**src/rtl/btn_cmd_sched.sv**
```systemverilog
// Button command scheduler: latches debounced presses, auto-repeats held left/right, rate-limits fire,
// tracks pause, and offers one command at a time over valid/ready. Define PAUSE_LOCK_EN to lock bits 0..2 while paused.
module btn_cmd_sched #(
  parameter int REP_DLY = 25_000_000,
  parameter int REP_PER = 10_000_000,
  parameter int FIRE_CD = 20_000_000,
  parameter int CNT_W   = 25
) (
  input  logic       clk,
  input  logic       rst_n,
  input  logic [3:0] btn_clean,
  input  logic [3:0] btn_single,
  input  logic       cmd_ready,
  output logic       cmd_valid,
  output logic [1:0] cmd_id,
  output logic [3:0] pending,
  output logic       paused
);

  typedef enum logic {IDLE, OFFER} state_t;

  localparam logic [CNT_W-1:0] DLY_LIM  = CNT_W'(REP_DLY - 1);
  localparam logic [CNT_W-1:0] PER_LIM  = CNT_W'(REP_PER - 1);
  localparam logic [CNT_W-1:0] FIRE_LIM = CNT_W'(FIRE_CD - 1);

  state_t           state_q, state_d;
  logic [1:0]       ptr_q, ptr_d, id_d, pick;
  logic             valid_d, pick_ok, grant, lock, fire_cool;
  logic [1:0]       rep_evt;
  logic [3:0]       set_vec, clr_vec, elig, pend_d;
  logic [CNT_W-1:0] fire_cnt;

`ifdef PAUSE_LOCK_EN
  assign lock = paused;
`else
  assign lock = 1'b0;
`endif

  assign grant     = (state_q == OFFER) & cmd_ready;
  assign fire_cool = (fire_cnt != '0);

  // Auto-repeat for left/right: a delay phase first, then fixed-period phase while held.
  for (genvar i = 0; i < 2; i++) begin : g_rep
    logic [CNT_W-1:0] cnt;
    logic             phase;
    logic [CNT_W-1:0] lim;

    assign lim        = phase ? PER_LIM : DLY_LIM;
    assign rep_evt[i] = btn_clean[i] & ~lock & (cnt == lim);

    // NOTE: state registers use non-blocking assignments and reset asynchronously so every flop
    // clears the moment rst_n falls, independent of the clock.
    always_ff @(posedge clk or negedge rst_n) begin
      if (!rst_n) begin
        cnt   <= '0;
        phase <= 1'b0;
      end else if (!btn_clean[i] || lock) begin
        cnt   <= '0;
        phase <= 1'b0;
      end else if (rep_evt[i]) begin
        cnt   <= '0;
        phase <= 1'b1;
      end else begin
        cnt <= cnt + 1'b1;
      end
    end
  end

  always_ff @(posedge clk or negedge rst_n) begin
    if (!rst_n)                       fire_cnt <= '0;
    else if (grant && cmd_id == 2'd2) fire_cnt <= FIRE_LIM;
    else if (fire_cool)               fire_cnt <= fire_cnt - 1'b1;
  end

  // NOTE: every variable driven here gets a default first, so no path can infer a latch.
  always_comb begin
    set_vec      = btn_single;
    set_vec[1:0] = set_vec[1:0] | rep_evt;
    if (fire_cool) set_vec[2] = 1'b0;
    if (lock)      set_vec[2:0] = '0;

    clr_vec = '0;
    if (grant) clr_vec[cmd_id] = 1'b1;
    // A set in the same cycle as the grant-clear wins.
    pend_d = (pending & ~clr_vec) | set_vec;
    if (lock) pend_d[2:0] = '0;

    elig = pending;
    if (fire_cool) elig[2] = 1'b0;
    if (lock)      elig[2:0] = '0;
  end

  // Round-robin pick: ptr+1 has highest priority, ptr itself the lowest.
  always_comb begin
    pick    = '0;
    pick_ok = 1'b0;
    for (int k = 4; k >= 1; k--) begin
      if (elig[ptr_q + 2'(k)]) begin
        pick    = ptr_q + 2'(k);
        pick_ok = 1'b1;
      end
    end
  end

  always_comb begin
    state_d = state_q;
    valid_d = cmd_valid;
    id_d    = cmd_id;
    ptr_d   = ptr_q;
    unique case (state_q)
      IDLE: begin
        if (pick_ok) begin
          state_d = OFFER;
          valid_d = 1'b1;
          id_d    = pick;
        end
      end
      OFFER: begin
        if (cmd_ready) begin
          state_d = IDLE;
          valid_d = 1'b0;
          ptr_d   = cmd_id;
        end
      end
      default: state_d = IDLE;
    endcase
  end

  always_ff @(posedge clk or negedge rst_n) begin
    if (!rst_n) begin
      state_q   <= IDLE;
      cmd_valid <= 1'b0;
      cmd_id    <= 2'd0;
      ptr_q     <= 2'd3;
      pending   <= '0;
      paused    <= 1'b0;
    end else begin
      state_q   <= state_d;
      cmd_valid <= valid_d;
      cmd_id    <= id_d;
      ptr_q     <= ptr_d;
      pending   <= pend_d;
      if (grant && cmd_id == 2'd3) paused <= ~paused;
    end
  end

endmodule

```
**config.mk**
```make
export PLATFORM = ihp-sg13g2
export DESIGN_NAME = btn_cmd_sched
export DESIGN_NICKNAME = d
export VERILOG_FILES = /design/src/rtl/btn_cmd_sched.sv
export SDC_FILE = /design/constraint.sdc
export NUM_CORES = 1
export LEC_CHECK = 0
export ABC_CLOCK_PERIOD_IN_PS = 1400
export BUFFER_PORTS_ARGS = -buffer_cell sg13g2_buf_4
export CORE_MARGIN = 18
export CORE_UTILIZATION = 39
export DETAILED_ROUTE_END_ITERATION = 10
export PLACE_DENSITY_LB_ADDON = 0.15
export SYNTH_ARGS = -nofsm -noshare
export SYNTH_HDL_FRONTEND = slang
export SYNTH_SLANG_ARGS = --single-unit
```
**constraint.sdc**
```tcl
create_clock -name clk -period 1.4 [get_ports clk]
set_clock_uncertainty 0.2 [all_clocks]
set_input_delay 0.35 -clock clk [delete_from_list [all_inputs] [get_ports clk]]
set_output_delay 0.35 -clock clk [all_outputs]
set_load 0.03 [all_outputs]
```
* Word-level counts from Yosys, hierarchy flattened
Cells that the tools add are included.
Cells by class: $add $sub $neg 6, $mul 0, divide/modulo/power cells 0, order comparisons 6, equality and inequality tests 8, shift operators 0, mux-type cells 39, bitwise operators 9, reduce and logical (&&, ||, !) cells 8
Operators by type and width (number):
- $mux 25 | 8
- $add 25x1->25 const B | 2
- $eq 25x25->1 | 2
- $reduce_bool 25->1 | 1
- $sub 25x1->25 const B | 1
- $mux 1 | 19
- $lt 2x3->1 const B | 5
- $bmux 1 s2 | 4
- $mux 2 | 4
- $reduce_and 2->1 | 3
- $add 2x2->2 const B | 2
- $and 4x4->4 | 1
- $eq 2x2->1 const B | 2
- $mux 4 | 1
- $ne 2x1->1 const B | 2
- $ne 2x2->1 const B | 2
- $not 4->4 | 1
- $or 4x4->4 | 1
- $pmux 1 s2 | 2
- $and 1x1->1 | 3
- $logic_and 1x1->1 | 3
- $add 2x1->2 const B | 1
- $demux 1 s2 | 1
- $ge 2x1->1 const B | 1
- other kinds (3) | 4
Storage, ports and cells: register bits 88, latch bits 0, bits in writable memories 0, memory bits (read-only) 0, output and inout bits 8, word-level logic and storage cells 87, memories kept 0

* Longest topological paths before layout
Gate-level depths: netlist (run 1).
word-level depth 10, gate-level depth with buffers 8, depth with buffers taken out 5

* Worst setup path before layout (run 1)
No wires, ideal clock.
path kind in2reg, start point in btn_clean[0], end point reg g_rep[0].cnt[23], library setup time 0.126 ns, data arrival time 1.130 ns, data required time 1.074 ns, slack -0.056 ns, stages 7, path through nor2b_1 -> nand4_1 -> nor4_1 -> and4_1 -> buf_4 -> buf_2 -> nor3_1
Between the ends: cells in the longest elaborated chain, start to end 3
Ends and longest elaborated chain:
- start, declared | line 11 | input logic [3:0] btn_clean,
- $and 1x1->1 | line 49 | assign rep_evt[i] = btn_clean[i] & ~lock & (cnt == lim);
- $mux 25 | line 60 | end else if (rep_evt[i]) begin
- $mux 25 * | line 57 | end else if (!btn_clean[i] || lock) begin
- end signal, assigned | line 64 | cnt <= cnt + 1'b1;
- end, declared | line 44 | logic [CNT_W-1:0] cnt;
Every way passes the cells marked *; elsewhere a longest branch is shown, timed or not. A chain may end at the register's enable or synchronous reset.

* Worst setup path after layout (run 1)
start point reg fire_cnt[17], end point reg cmd_id[0]
Between the ends: cells in the longest elaborated chain, start to end 9
Ends and longest elaborated chain:
- start, declared | line 31 | logic [CNT_W-1:0] fire_cnt;
- start signal, assigned | line 72 | else if (fire_cool) fire_cnt <= fire_cnt - 1'b1;
- $reduce_bool 25->1 * | line 40 | assign fire_cool = (fire_cnt != '0);
- $mux 1 * | line 89 | if (fire_cool) elig[2] = 1'b0;
- $bmux 1 s2 | line 98 | if (elig[ptr_q + 2'(k)]) begin
- $mux 1 (implied by the code) | line 98
- $mux 1 (4 in a row) | line 98
- $reduce_and 2->1 (no line)
- end signal, assigned | line 140 | cmd_id <= id_d;
- end, declared | line 15 | output logic [1:0] cmd_id,
Every way passes the cells marked *; elsewhere a longest branch is shown, timed or not. The select of a mux whose other input is x is not followed.

==> impl_metrics.tcl, run 1 <==
set metrics [dict create \
    run_status "finished with violations" \
    violations "max-fanout violations, negative setup slack" \
    relSlewSlack_pct 91.3 \
    die_w_um 185 \
    critPathKind "reg2reg" \
    dpl.hpwl_mm 10.5 \
    multi_input_area_mm2 0.00401 \
    io_buffers 16 \
    crit_family "simple AND/OR/NAND/NOR gates" \
    yosysUniqueCellTypes 32 \
    arrival_ns 1.43 \
    ys.flop_type "dfrbpq_1" \
    leakage_nw 757 \
    syn_area_per_cell_um2 16.5 \
    endpoint_kind "register" \
    slowest_stage "or4_1" \
    final_area_mm2 0.0107 \
    syn_inst 523 \
    peakVddDrop_mv 13.2 \
    synth-compound-area-share_pct 6.47 \
    routed-wl-metal3_mm 6.02 \
    fin_crit_sh_pct 103 \
    slowest_delay_ns 0.25 \
    vias_per_cell 6.07 \
    synth_top_area_cell "dfrbpq_1" \
    gp_congestion 0.436 \
    grt_max_degree 17 \
    path_max_fanout 4 \
    ys_top_cells_by_count "dfrbpq_1 (88), nor3_1 (49), nor2_1 (38)" \
    syn-num-nets 534 \
    nNetsFinal 656 \
    synth_comb_area_leader "simple AND/OR/NAND/NOR gates" \
    clk_path_buf_depth 2 \
    fin_crit_ns 1.45 \
    wl_metal4_um 215 \
    synthTopCellsByArea "dfrbpq_1 (50%), xnor2_1 (5.4%), nor3_1 (5.2%), nor2_1 (3.2%), nand2_1 (3.1%)" \
    finalHoldViolations 0 \
    startpoint_type "register" \
    core.rowCount 39 \
    via_count 3952 \
    diodes 0 \
    synth_area_mm2 0.00861 \
    wl_metal2_mm 8.23 \
    synth_mux_area_share_pct 0.422 \
    drv_fanout 1 \
    clk_pin_slew_ns 0.03 \
    ys_ff_latch 88 \
    cp_cell_sequence "or4_1 > or4_1 > buf_2 > nor3_2 > nor4_1 > or4_1" \
    htree_num_levels 4 \
    pin_count 19 \
    yosysMostFrequentCell "dfrbpq_1" \
    overflow 0 \
    holdWs_ns 0.0259 \
    path_buf_inv 1 \
    cpMostUsedCell "or4_1" \
    cts_sinks 88 \
    die-height_um 185 \
    nFillCells 1277 \
    p_per_area_mw_per_mm2 666 \
    die-area_mm2 0.0341 \
    grt_setup_unrepaired "true" \
    core_mm2 0.0219 \
    drt-pass1-iter-count 4 \
    yosys_warnings 1 \
    area_growth_pct 24.2 \
    yosys.area_share.simple_pct 29.1 \
    drc 0 \
    totalWireLength_mm 14.5 \
    drt_iter0_drc 183 \
    synth_top_area_share_pct 50.1 \
    cts_buffers 17 \
    drv_cap 0 \
    track_usage_pct 5.91 \
    grt_pass1_wl_mm 23.7 \
    root_buffer "buf_8" \
    finalSetupViolations 4 \
    synth_xor_area_share_pct 8.26 \
    first_global_vias 3996 \
    placedCellCount 611 \
    wl_per_cell_um 22.2 \
    synth_seq_area_share_pct 50.1 \
    seq_area_mm2 0.00432 \
    cts_tree "built" \
    place_area_mm2 0.00948 \
    start_util_pct 39.4 \
    layout_setup_ws_ns -0.0482 \
    antenna_found_initial 0 \
    drive_gt1_share_pct 19.5 \
    maxSlewViolCount 0 \
    num_tap_cells 0 \
    ant_nets 0 \
    required_ns 1.38 \
    tightest_slew_ns 0.217 \
    fin_cells 651 \
    max_freq_mhz 691 \
    final_util_pct 48.9 \
    hold_path.class "in2reg" \
    clk_latency_ns 0.30 \
]
-- cell type report --
| type | count | share of cell area, % |
|---|---|---|
| Timing Repair Buffer | 143 | 13.4 |
| Clock buffer | 17 | 7.01 |
| Clock inverter | 8 | 0.407 |
| Sequential cell | 88 | 40.4 |
| Inverter | 25 | 1.27 |
| Multi-Input combinational cell | 370 | 37.5 |
-- tightest hold or removal path, cell delays in order --
cell	delay, ns
buf_4	0.06
inv_1	0.03
o21ai_1	0.05
-- power by group --
part | total, mW | switching (mW) | internal (mW)
clock network | 2.51 | 0.787 | 1.73
registers | 3.87 | 0.140 | 3.73
logic | 0.742 | 0.400 | 0.342
total | 7.12 | 1.33 | 5.79
-- through the flow --
| stage | setup TNS [ns] | setup WS, ns | power (mW) |
|---|---|---|---|
| 6_report | -0.0912 | -0.0482 | 7.12 |
| 5_1_grt | -1.55 | -0.112 | 7.40 |
| 4_1_cts | -0.0262 | -0.0106 | 7.17 |
| 3_5_place_dp | -2.20 | -0.130 | 4.62 |
| 3_3_place_gp | -2.26 | -0.141 | 4.60 |
| 2_1_floorplan | 0 | 0.00106 | 4.30 |
-- sequential cells by signal, indices dropped and copies added (netlist names) --
register and count:
cmd_id 2, cmd_valid 1, fire_cnt 25, g_rep.cnt 50
g_rep.phase 2, paused 1, pending 4, ptr_q 2
state_q 1
-- cells in the final DEF (no fill, tap or decap), drive strengths merged, types with 17 or more instances in the layout --
master,synthesis,final
inv,25,33
nand3,29,29
buf,40,159
xor2,17,17
a21oi,19,19
nand4,22,22
xnor2,32,32
nand2,38,38
nor4,18,18
nor2,38,38
nor3,52,52
dfrbpq,88,88
o21ai,27,27
-- final timing paths --
path | to | startpoint | depth (start not counted) | slack [ns]
worst max-delay path | cmd_id[0] | fire_cnt[17] | 6 | -0.05
worst min-delay path | pending[2] | btn_single[2] | 3 | 0.03
worst max register to register | cmd_id[0] | fire_cnt[17] | 6 | -0.05
worst min register to register | paused | paused | 1 | 0.08
max in group asynchronous | g_rep[0].cnt[16] | rst_n | 3 | 0.60
min in group asynchronous | g_rep[1].cnt[23] | rst_n | 1 | 0.07
-- per-layer routing --
layer,up-vias,GRT usage (%),share of wire (%)
Metal1,2132,-,-
Metal2,1774,15.0,57
Metal3,44,9.27,42
Metal4,2,0,1.5
Metal5,-,0,0
-- kinds of logic (layout without fill, tap and decap cells) --
group,Yosys count,count (layout)
buffers and inverters,65,193
AO/OA/AOI/OAI,57,57
XOR/XNOR,49,49
multiplexers,2,2
flip-flops,88,88
AND/OR/NAND/NOR,262,262
-- timing repair --
action,CTS,global route
setup buffers,1,14
hold endpoints to repair,1,0
pin swaps,3,29
endpoints found under the setup margin,10,68
resized for setup,6,49
hold buffers,1,0
Note: power is estimated with default switching activity, not from simulation.
==> run 2, diff against run 1 <==
--- a/config.mk
+++ b/config.mk
@@ -8,7 +8,7 @@
 export ABC_CLOCK_PERIOD_IN_PS = 1400
 export BUFFER_PORTS_ARGS = -buffer_cell sg13g2_buf_4
 export CORE_MARGIN = 18
-export CORE_UTILIZATION = 39
+export CORE_UTILIZATION = 55
 export DETAILED_ROUTE_END_ITERATION = 10
 export PLACE_DENSITY_LB_ADDON = 0.15
 export SYNTH_ARGS = -nofsm -noshare
==> impl_metrics.tcl, run 2 (synthesis gave the netlist of run 1 again) <==
set metrics [dict create \
    run_status "finished with violations" \
    violations "max-fanout violations, negative setup slack" \
    core_mm2 0.0151 \
    totalWireLength_mm 14.7 \
    slowest_stage "or4_1" \
    place_ws_ns -0.113 \
    cpMostUsedCell "or4_1" \
    clkPwrFrac_pct 25.8 \
    nNetsFinal 661 \
    top_usage_layer "Metal2" \
    wl_per_cell_um 22.2 \
    path_max_fanout 5 \
    grt_max_degree 17 \
    start_util_pct 57.0 \
    ant_nets 0 \
    gp_congestion 0.446 \
    dpl.hpwl_mm 10.1 \
    die-area_mm2 0.0260 \
    internal_power_mw 5.00 \
    cts_buffers 17 \
    drc 0 \
    track_usage_pct 7.70 \
    endpoint_kind "register" \
    antenna_found_initial 0 \
    largest_reg_flops 50 \
    area_growth_pct 21.7 \
    wl_metal2_mm 8.12 \
    drv_fanout 1 \
    relSlewSlack_pct 91.2 \
    pwr-share-comb_pct 12.0 \
    fin_crit_sh_pct 103 \
    use_metal2_pct 20.5 \
    final_common_cell "buf_1" \
    overflow 0 \
    cts_sinks 88 \
    finalSetupViolations 9 \
    cp_cell_sequence "or4_1 > or4_1 > or3_1 > a221oi_1 > or4_1" \
    finalHoldViolations 0 \
    clk_pin_slew_ns 0.04 \
    vias_per_cell 6.28 \
    grt_setup_unrepaired "true" \
    tightest_slew_ns 0.220 \
    fin_cells 663 \
    required_ns 1.42 \
    slowest_delay_ns 0.27 \
    gr-usage-metal3_pct 11.1 \
    grt_pass1_wl_mm 23.9 \
    io_buffers 16 \
    cts_tree "built" \
    hold_path.class "in2reg" \
    pin_count 19 \
    p_switching_mw 1.22 \
    seq_power_share_pct 62.3 \
    max_freq_mhz 695 \
    leakage_nw 356 \
    p_per_area_mw_per_mm2 593 \
    multi_input_area_mm2 0.00403 \
    arrival_ns 1.46 \
    die-height_um 161 \
    via_count 4162 \
    clk_path_buf_depth 2 \
    first_global_vias 4030 \
    clk_latency_ns 0.33 \
    drt-pass1-iter-count 5 \
    num_tap_cells 0 \
    top_register "g_rep.cnt" \
    peakVddDrop_mv 7.99 \
    grt_use_metal4_pct 0.385 \
    nFillCells 696 \
    htree_num_levels 4 \
    reg_top3 "g_rep.cnt: 50 flops, fire_cnt: 25 flops, pending: 4 flops" \
    root_buffer "buf_4" \
    final_cell_mix "buf_1 (97), dfrbpq_1 (70), nor2_1 (38)" \
    core.rowCount 32 \
    placedCellCount 602 \
    die_w_um 161 \
    drive_gt1_share_pct 20.2 \
    layout_setup_ws_ns -0.0397 \
    fin_crit_ns 1.44 \
    maxSlewViolCount 0 \
    wl_metal4_um 676 \
    routed-wl-metal3_mm 5.94 \
    diodes 0 \
    drt_iter0_drc 238 \
    seq_area_mm2 0.00434 \
    p_sw_share_pct 19.6 \
    critPathKind "reg2reg" \
    startpoint_type "register" \
    drv_cap 0 \
]
[run 2: changes by cell type in the layout (fill, tap and decap cells not counted), moves of 3 or more]
cell,before,now
buf_2,32,25
dfrbpq_1,81,70
nand2_1,34,37
buf_8,12,25
nand2_2,4,1
nor3_2,10,19
buf_16,16,1
dfrbpq_2,7,18
buf_1,79,97
nor3_1,42,33
[run 2: timing repair]
| action | in CTS | in global routing |
|---|---|---|
| endpoints found under the hold margin | 3 | 0 |
| gates resized for setup | 14 | 66 |
| hold buffers | 3 | 0 |
| endpoints found under the setup margin | 28 | 66 |
| pin swaps | 12 | 46 |
| cloned | 0 | 0 |
| setup buffers | 4 | 24 |
[run 2: metal layers]
metal   vias to the layer above  part of all wire, %
Metal3                      116                   40
Metal1                     2149                    -
Metal5                        -                    0
Metal4                        0                  4.6
Metal2                     1897                   55
[run 2: final cells by class]
class	instances	share of cell area, %
clock inverters	8	0.416
flip-flops and latches	88	41.5
inverters	25	1.32
repair buffers	148	14.1
clock buffers	24	4.23
multi-input cells	370	38.5
[run 2: worst paths after layout]
check,startpoint,end,slack [ns],cells past startpoint
setup / recovery,fire_cnt[17],cmd_id[0],-0.04,5
hold / removal,btn_single[0],pending[0],0.02,3
setup reg to reg,fire_cnt[17],cmd_id[0],-0.04,5
hold reg to reg,pending[2],pending[2],0.10,2
max in group asynchronous,rst_n,g_rep[0].cnt[19],0.62,3
min in group asynchronous,rst_n,g_rep[1].cnt[6],0.03,1
[run 2: worst max-delay path: cells and delay by family (launching register included)]
family,cells,cell delay (ns)
AO/OA/AOI/OAI,1,0.16
flip-flops,1,0.18
AND/OR/NAND/NOR,4,0.78
[run 2: power groups by stage]
stage | Clock, mW | Sequential, mW | Combinational [mW]
after CTS | 1.64 | 3.86 | 0.734
after detailed placement | 0 | 3.89 | 0.713
after global routing | 1.75 | 3.89 | 0.841
final | 1.60 | 3.87 | 0.745
after global placement | 0 | 3.88 | 0.697
after floorplan | 0 | 3.93 | 0.372
[run 2: stage by stage]
step	hold WS [ns]	cell area, um2	power, mW	util, %	setup TNS, ns
final	0.0176	10500	6.21	69.4	-0.126
after global routing	-0.00405	10500	6.48	69.4	-2.69
after CTS	0.00977	9940	6.23	65.8	-0.0850
after detailed placement	0.0913	9330	4.60	61.8	-2.27
after global placement	0.0765	9330	4.58	61.8	-1.71
after floorplan	0.0809	8640	4.30	-	0
==> run 3, diff against run 2 <==
--- a/config.mk
+++ b/config.mk
@@ -5,10 +5,10 @@
 export SDC_FILE = /design/constraint.sdc
 export NUM_CORES = 1
 export LEC_CHECK = 0
-export ABC_CLOCK_PERIOD_IN_PS = 1400
+export ABC_CLOCK_PERIOD_IN_PS = 1700
 export BUFFER_PORTS_ARGS = -buffer_cell sg13g2_buf_4
 export CORE_MARGIN = 18
-export CORE_UTILIZATION = 55
+export CORE_UTILIZATION = 65
 export DETAILED_ROUTE_END_ITERATION = 10
 export PLACE_DENSITY_LB_ADDON = 0.15
 export SYNTH_ARGS = -nofsm -noshare
==> constraint.sdc (replaced) <==
create_clock -name clk -period 1.7 [get_ports clk]
set_clock_uncertainty 0.2 [all_clocks]
set_input_delay 0.425 -clock clk [delete_from_list [all_inputs] [get_ports clk]]
set_output_delay 0.425 -clock clk [all_outputs]
set_load 0.03 [all_outputs]
==> impl_metrics.tcl, run 3 (synthesis gave the netlist of run 1 again) <==
set metrics [dict create \
    slowest_stage "or4_1" \
    clk_path_buf_depth 2 \
    track_usage_pct 8.33 \
    drt-pass1-iter-count 5 \
    drv_fanout 1 \
    whs_endpoint "pending[3]" \
    nNetsFinal 578 \
    use_metal2_pct 22.3 \
    seq_power_share_pct 64.6 \
    die_w_um 151 \
    final_cell_mix "dfrbpq_1 (88), nor3_1 (49), buf_1 (43)" \
    finalHoldViolations 0 \
    die-area_mm2 0.0228 \
    cpMostUsedCell "or4_1" \
    cts.hold.buffers_added 0 \
    overflow 0 \
    ant_nets 0 \
    path_max_fanout 5 \
    crit_family "simple AND/OR/NAND/NOR gates" \
    via_count 3828 \
    required_ns 1.72 \
    slowest_delay_ns 0.30 \
    gr-usage-metal3_pct 12.0 \
    relSlewSlack_pct 87.9 \
    pwr-share-comb_pct 10.4 \
    r2r-end "cmd_id[0]" \
    p_per_area_mw_per_mm2 533 \
    gp_congestion 0.460 \
    peakVddDrop_mv 4.59 \
    reg2reg_depth 5 \
    finalSetupViolations 0 \
    root_buffer "buf_4" \
    io_buffers 16 \
    cts_sinks 88 \
    endpoint_kind "register" \
    core_mm2 0.0130 \
    core.rowCount 30 \
    seq_area_mm2 0.00431 \
    first_global_vias 3709 \
    p_sw_share_pct 19.2 \
    totalWireLength_mm 12.9 \
    startpoint_type "register" \
    top_register "g_rep.cnt" \
    drv_cap 0 \
    hold_depth 2 \
    drc 0 \
    path_buf_inv 0 \
    pin_count 19 \
    vias_per_cell 6.68 \
    top_usage_layer "Metal2" \
    grt_setup_unrepaired "false" \
    internal_power_mw 4.02 \
    multi_input_area_mm2 0.00381 \
    reg_top3 "g_rep.cnt: 50 flops, fire_cnt: 25 flops, pending: 4 flops" \
    fin_crit_ns 1.58 \
    fin_crit_sh_pct 92.9 \
    cp_cell_sequence "or4_1 > or4_1 > or3_1 > a221oi_1 > or4_1" \
    ctsResizeCount 0 \
    final_common_cell "dfrbpq_1" \
    area_growth_pct 8.47 \
    die-height_um 151 \
    cts_tree "built" \
    hold_path.class "in2reg" \
    clk_pin_slew_ns 0.03 \
    wl_per_cell_um 22.5 \
    num_tap_cells 0 \
    leakage_nw 282 \
    tightest_slew_ns 0.304 \
    diodes 0 \
    grt_pass1_wl_mm 22.0 \
    maxSlewViolCount 0 \
    grt_max_degree 17 \
    start_util_pct 66.2 \
    grt_use_metal4_pct 0.143 \
    setup_tns_ns 0 \
    worstHoldStart "btn_single[3]" \
    r2r_slack_ns 0.12 \
    cts_buffers 17 \
    dpl.hpwl_mm 9.60 \
    critPathKind "reg2reg" \
    final_util_pct 71.8 \
    clkPwrFrac_pct 25.0 \
    clk_latency_ns 0.34 \
    p_switching_mw 0.953 \
    htree_num_levels 4 \
    largest_reg_flops 50 \
    violations "max-fanout violations" \
    drt_iter0_drc 279 \
    drive_gt1_share_pct 8.20 \
    arrival_ns 1.60 \
    antenna_found_initial 0 \
    postCtsSetupBuffers 0 \
    run_status "finished with violations" \
    max_freq_mhz 633 \
    reg2reg_from "fire_cnt[9]" \
    nFillCells 577 \
]
[run 3: changes by cell type in the layout (fill, tap and decap cells not counted), sizes merged]
cell         before  now
buf             169   82
dlygate4sd3       3    0
[run 3: worst max-delay path by stage]
stage	start	end	slack (ns)	cells after the start
finish	fire_cnt[9]	cmd_id[0]	0.12	5
global route	fire_cnt[9]	cmd_id[0]	0.06	5
CTS	fire_cnt[9]	cmd_id[0]	0.14	5
detailed placement	btn_clean[0]	g_rep[0].cnt[11]	0.08	7
global placement	btn_clean[0]	g_rep[0].cnt[11]	0.08	7
floorplan	btn_clean[0]	g_rep[0].cnt[23]	0.17	7
[run 3: stage by stage]
step / std cells / setup WS (ns) / hold WS (ns) / cell area [um2] / power [mW]
after CTS: 573 / 0.145 / 0.0286 / 9340 / 5.00
after global routing: 573 / 0.0607 / 0.0156 / 9340 / 5.16
after global placement: 548 / 0.0837 / 0.0779 / 8900 / 3.73
final: 573 / 0.121 / 0.0483 / 9340 / 4.97
after detailed placement: 548 / 0.0793 / 0.0994 / 8900 / 3.75
after floorplan: 523 / 0.169 / 0.0809 / 8610 / 3.54
[run 3: worst register-to-register path, stage delays in order, from the launching register on]
cell and delay [ns]:
dfrbpq_1 0.22, or4_1 0.26, or4_1 0.30, or3_1 0.20, a221oi_1 0.17, or4_1 0.12
[run 3: area by class of cell]
type                       instances  area share (%)
inverter                          25            1.46
clock buffer                      17            4.20
sequential                        88            46.2
clock inverter                     8           0.466
timing repair buffer              65            6.94
multi-input combinational        370            40.8
[run 3: power by group through the flow]
stage               Combinational, mW  Sequential, mW  Clock [mW]
detailed placement              0.512            3.24           0
CTS                             0.517            3.21        1.27
global placement                0.494            3.23           0
global route                    0.575            3.23        1.35
floorplan                       0.306            3.23           0
finish                          0.517            3.21        1.24
[run 3: metal layers]
| layer | part of all wire (%) | wire, um |
|---|---|---|
| Metal2 | 55 | 7060 |
| Metal3 | 41 | 5330 |
| Metal4 | 4.0 | 514 |
| Metal5 | 0.039 | 5 |
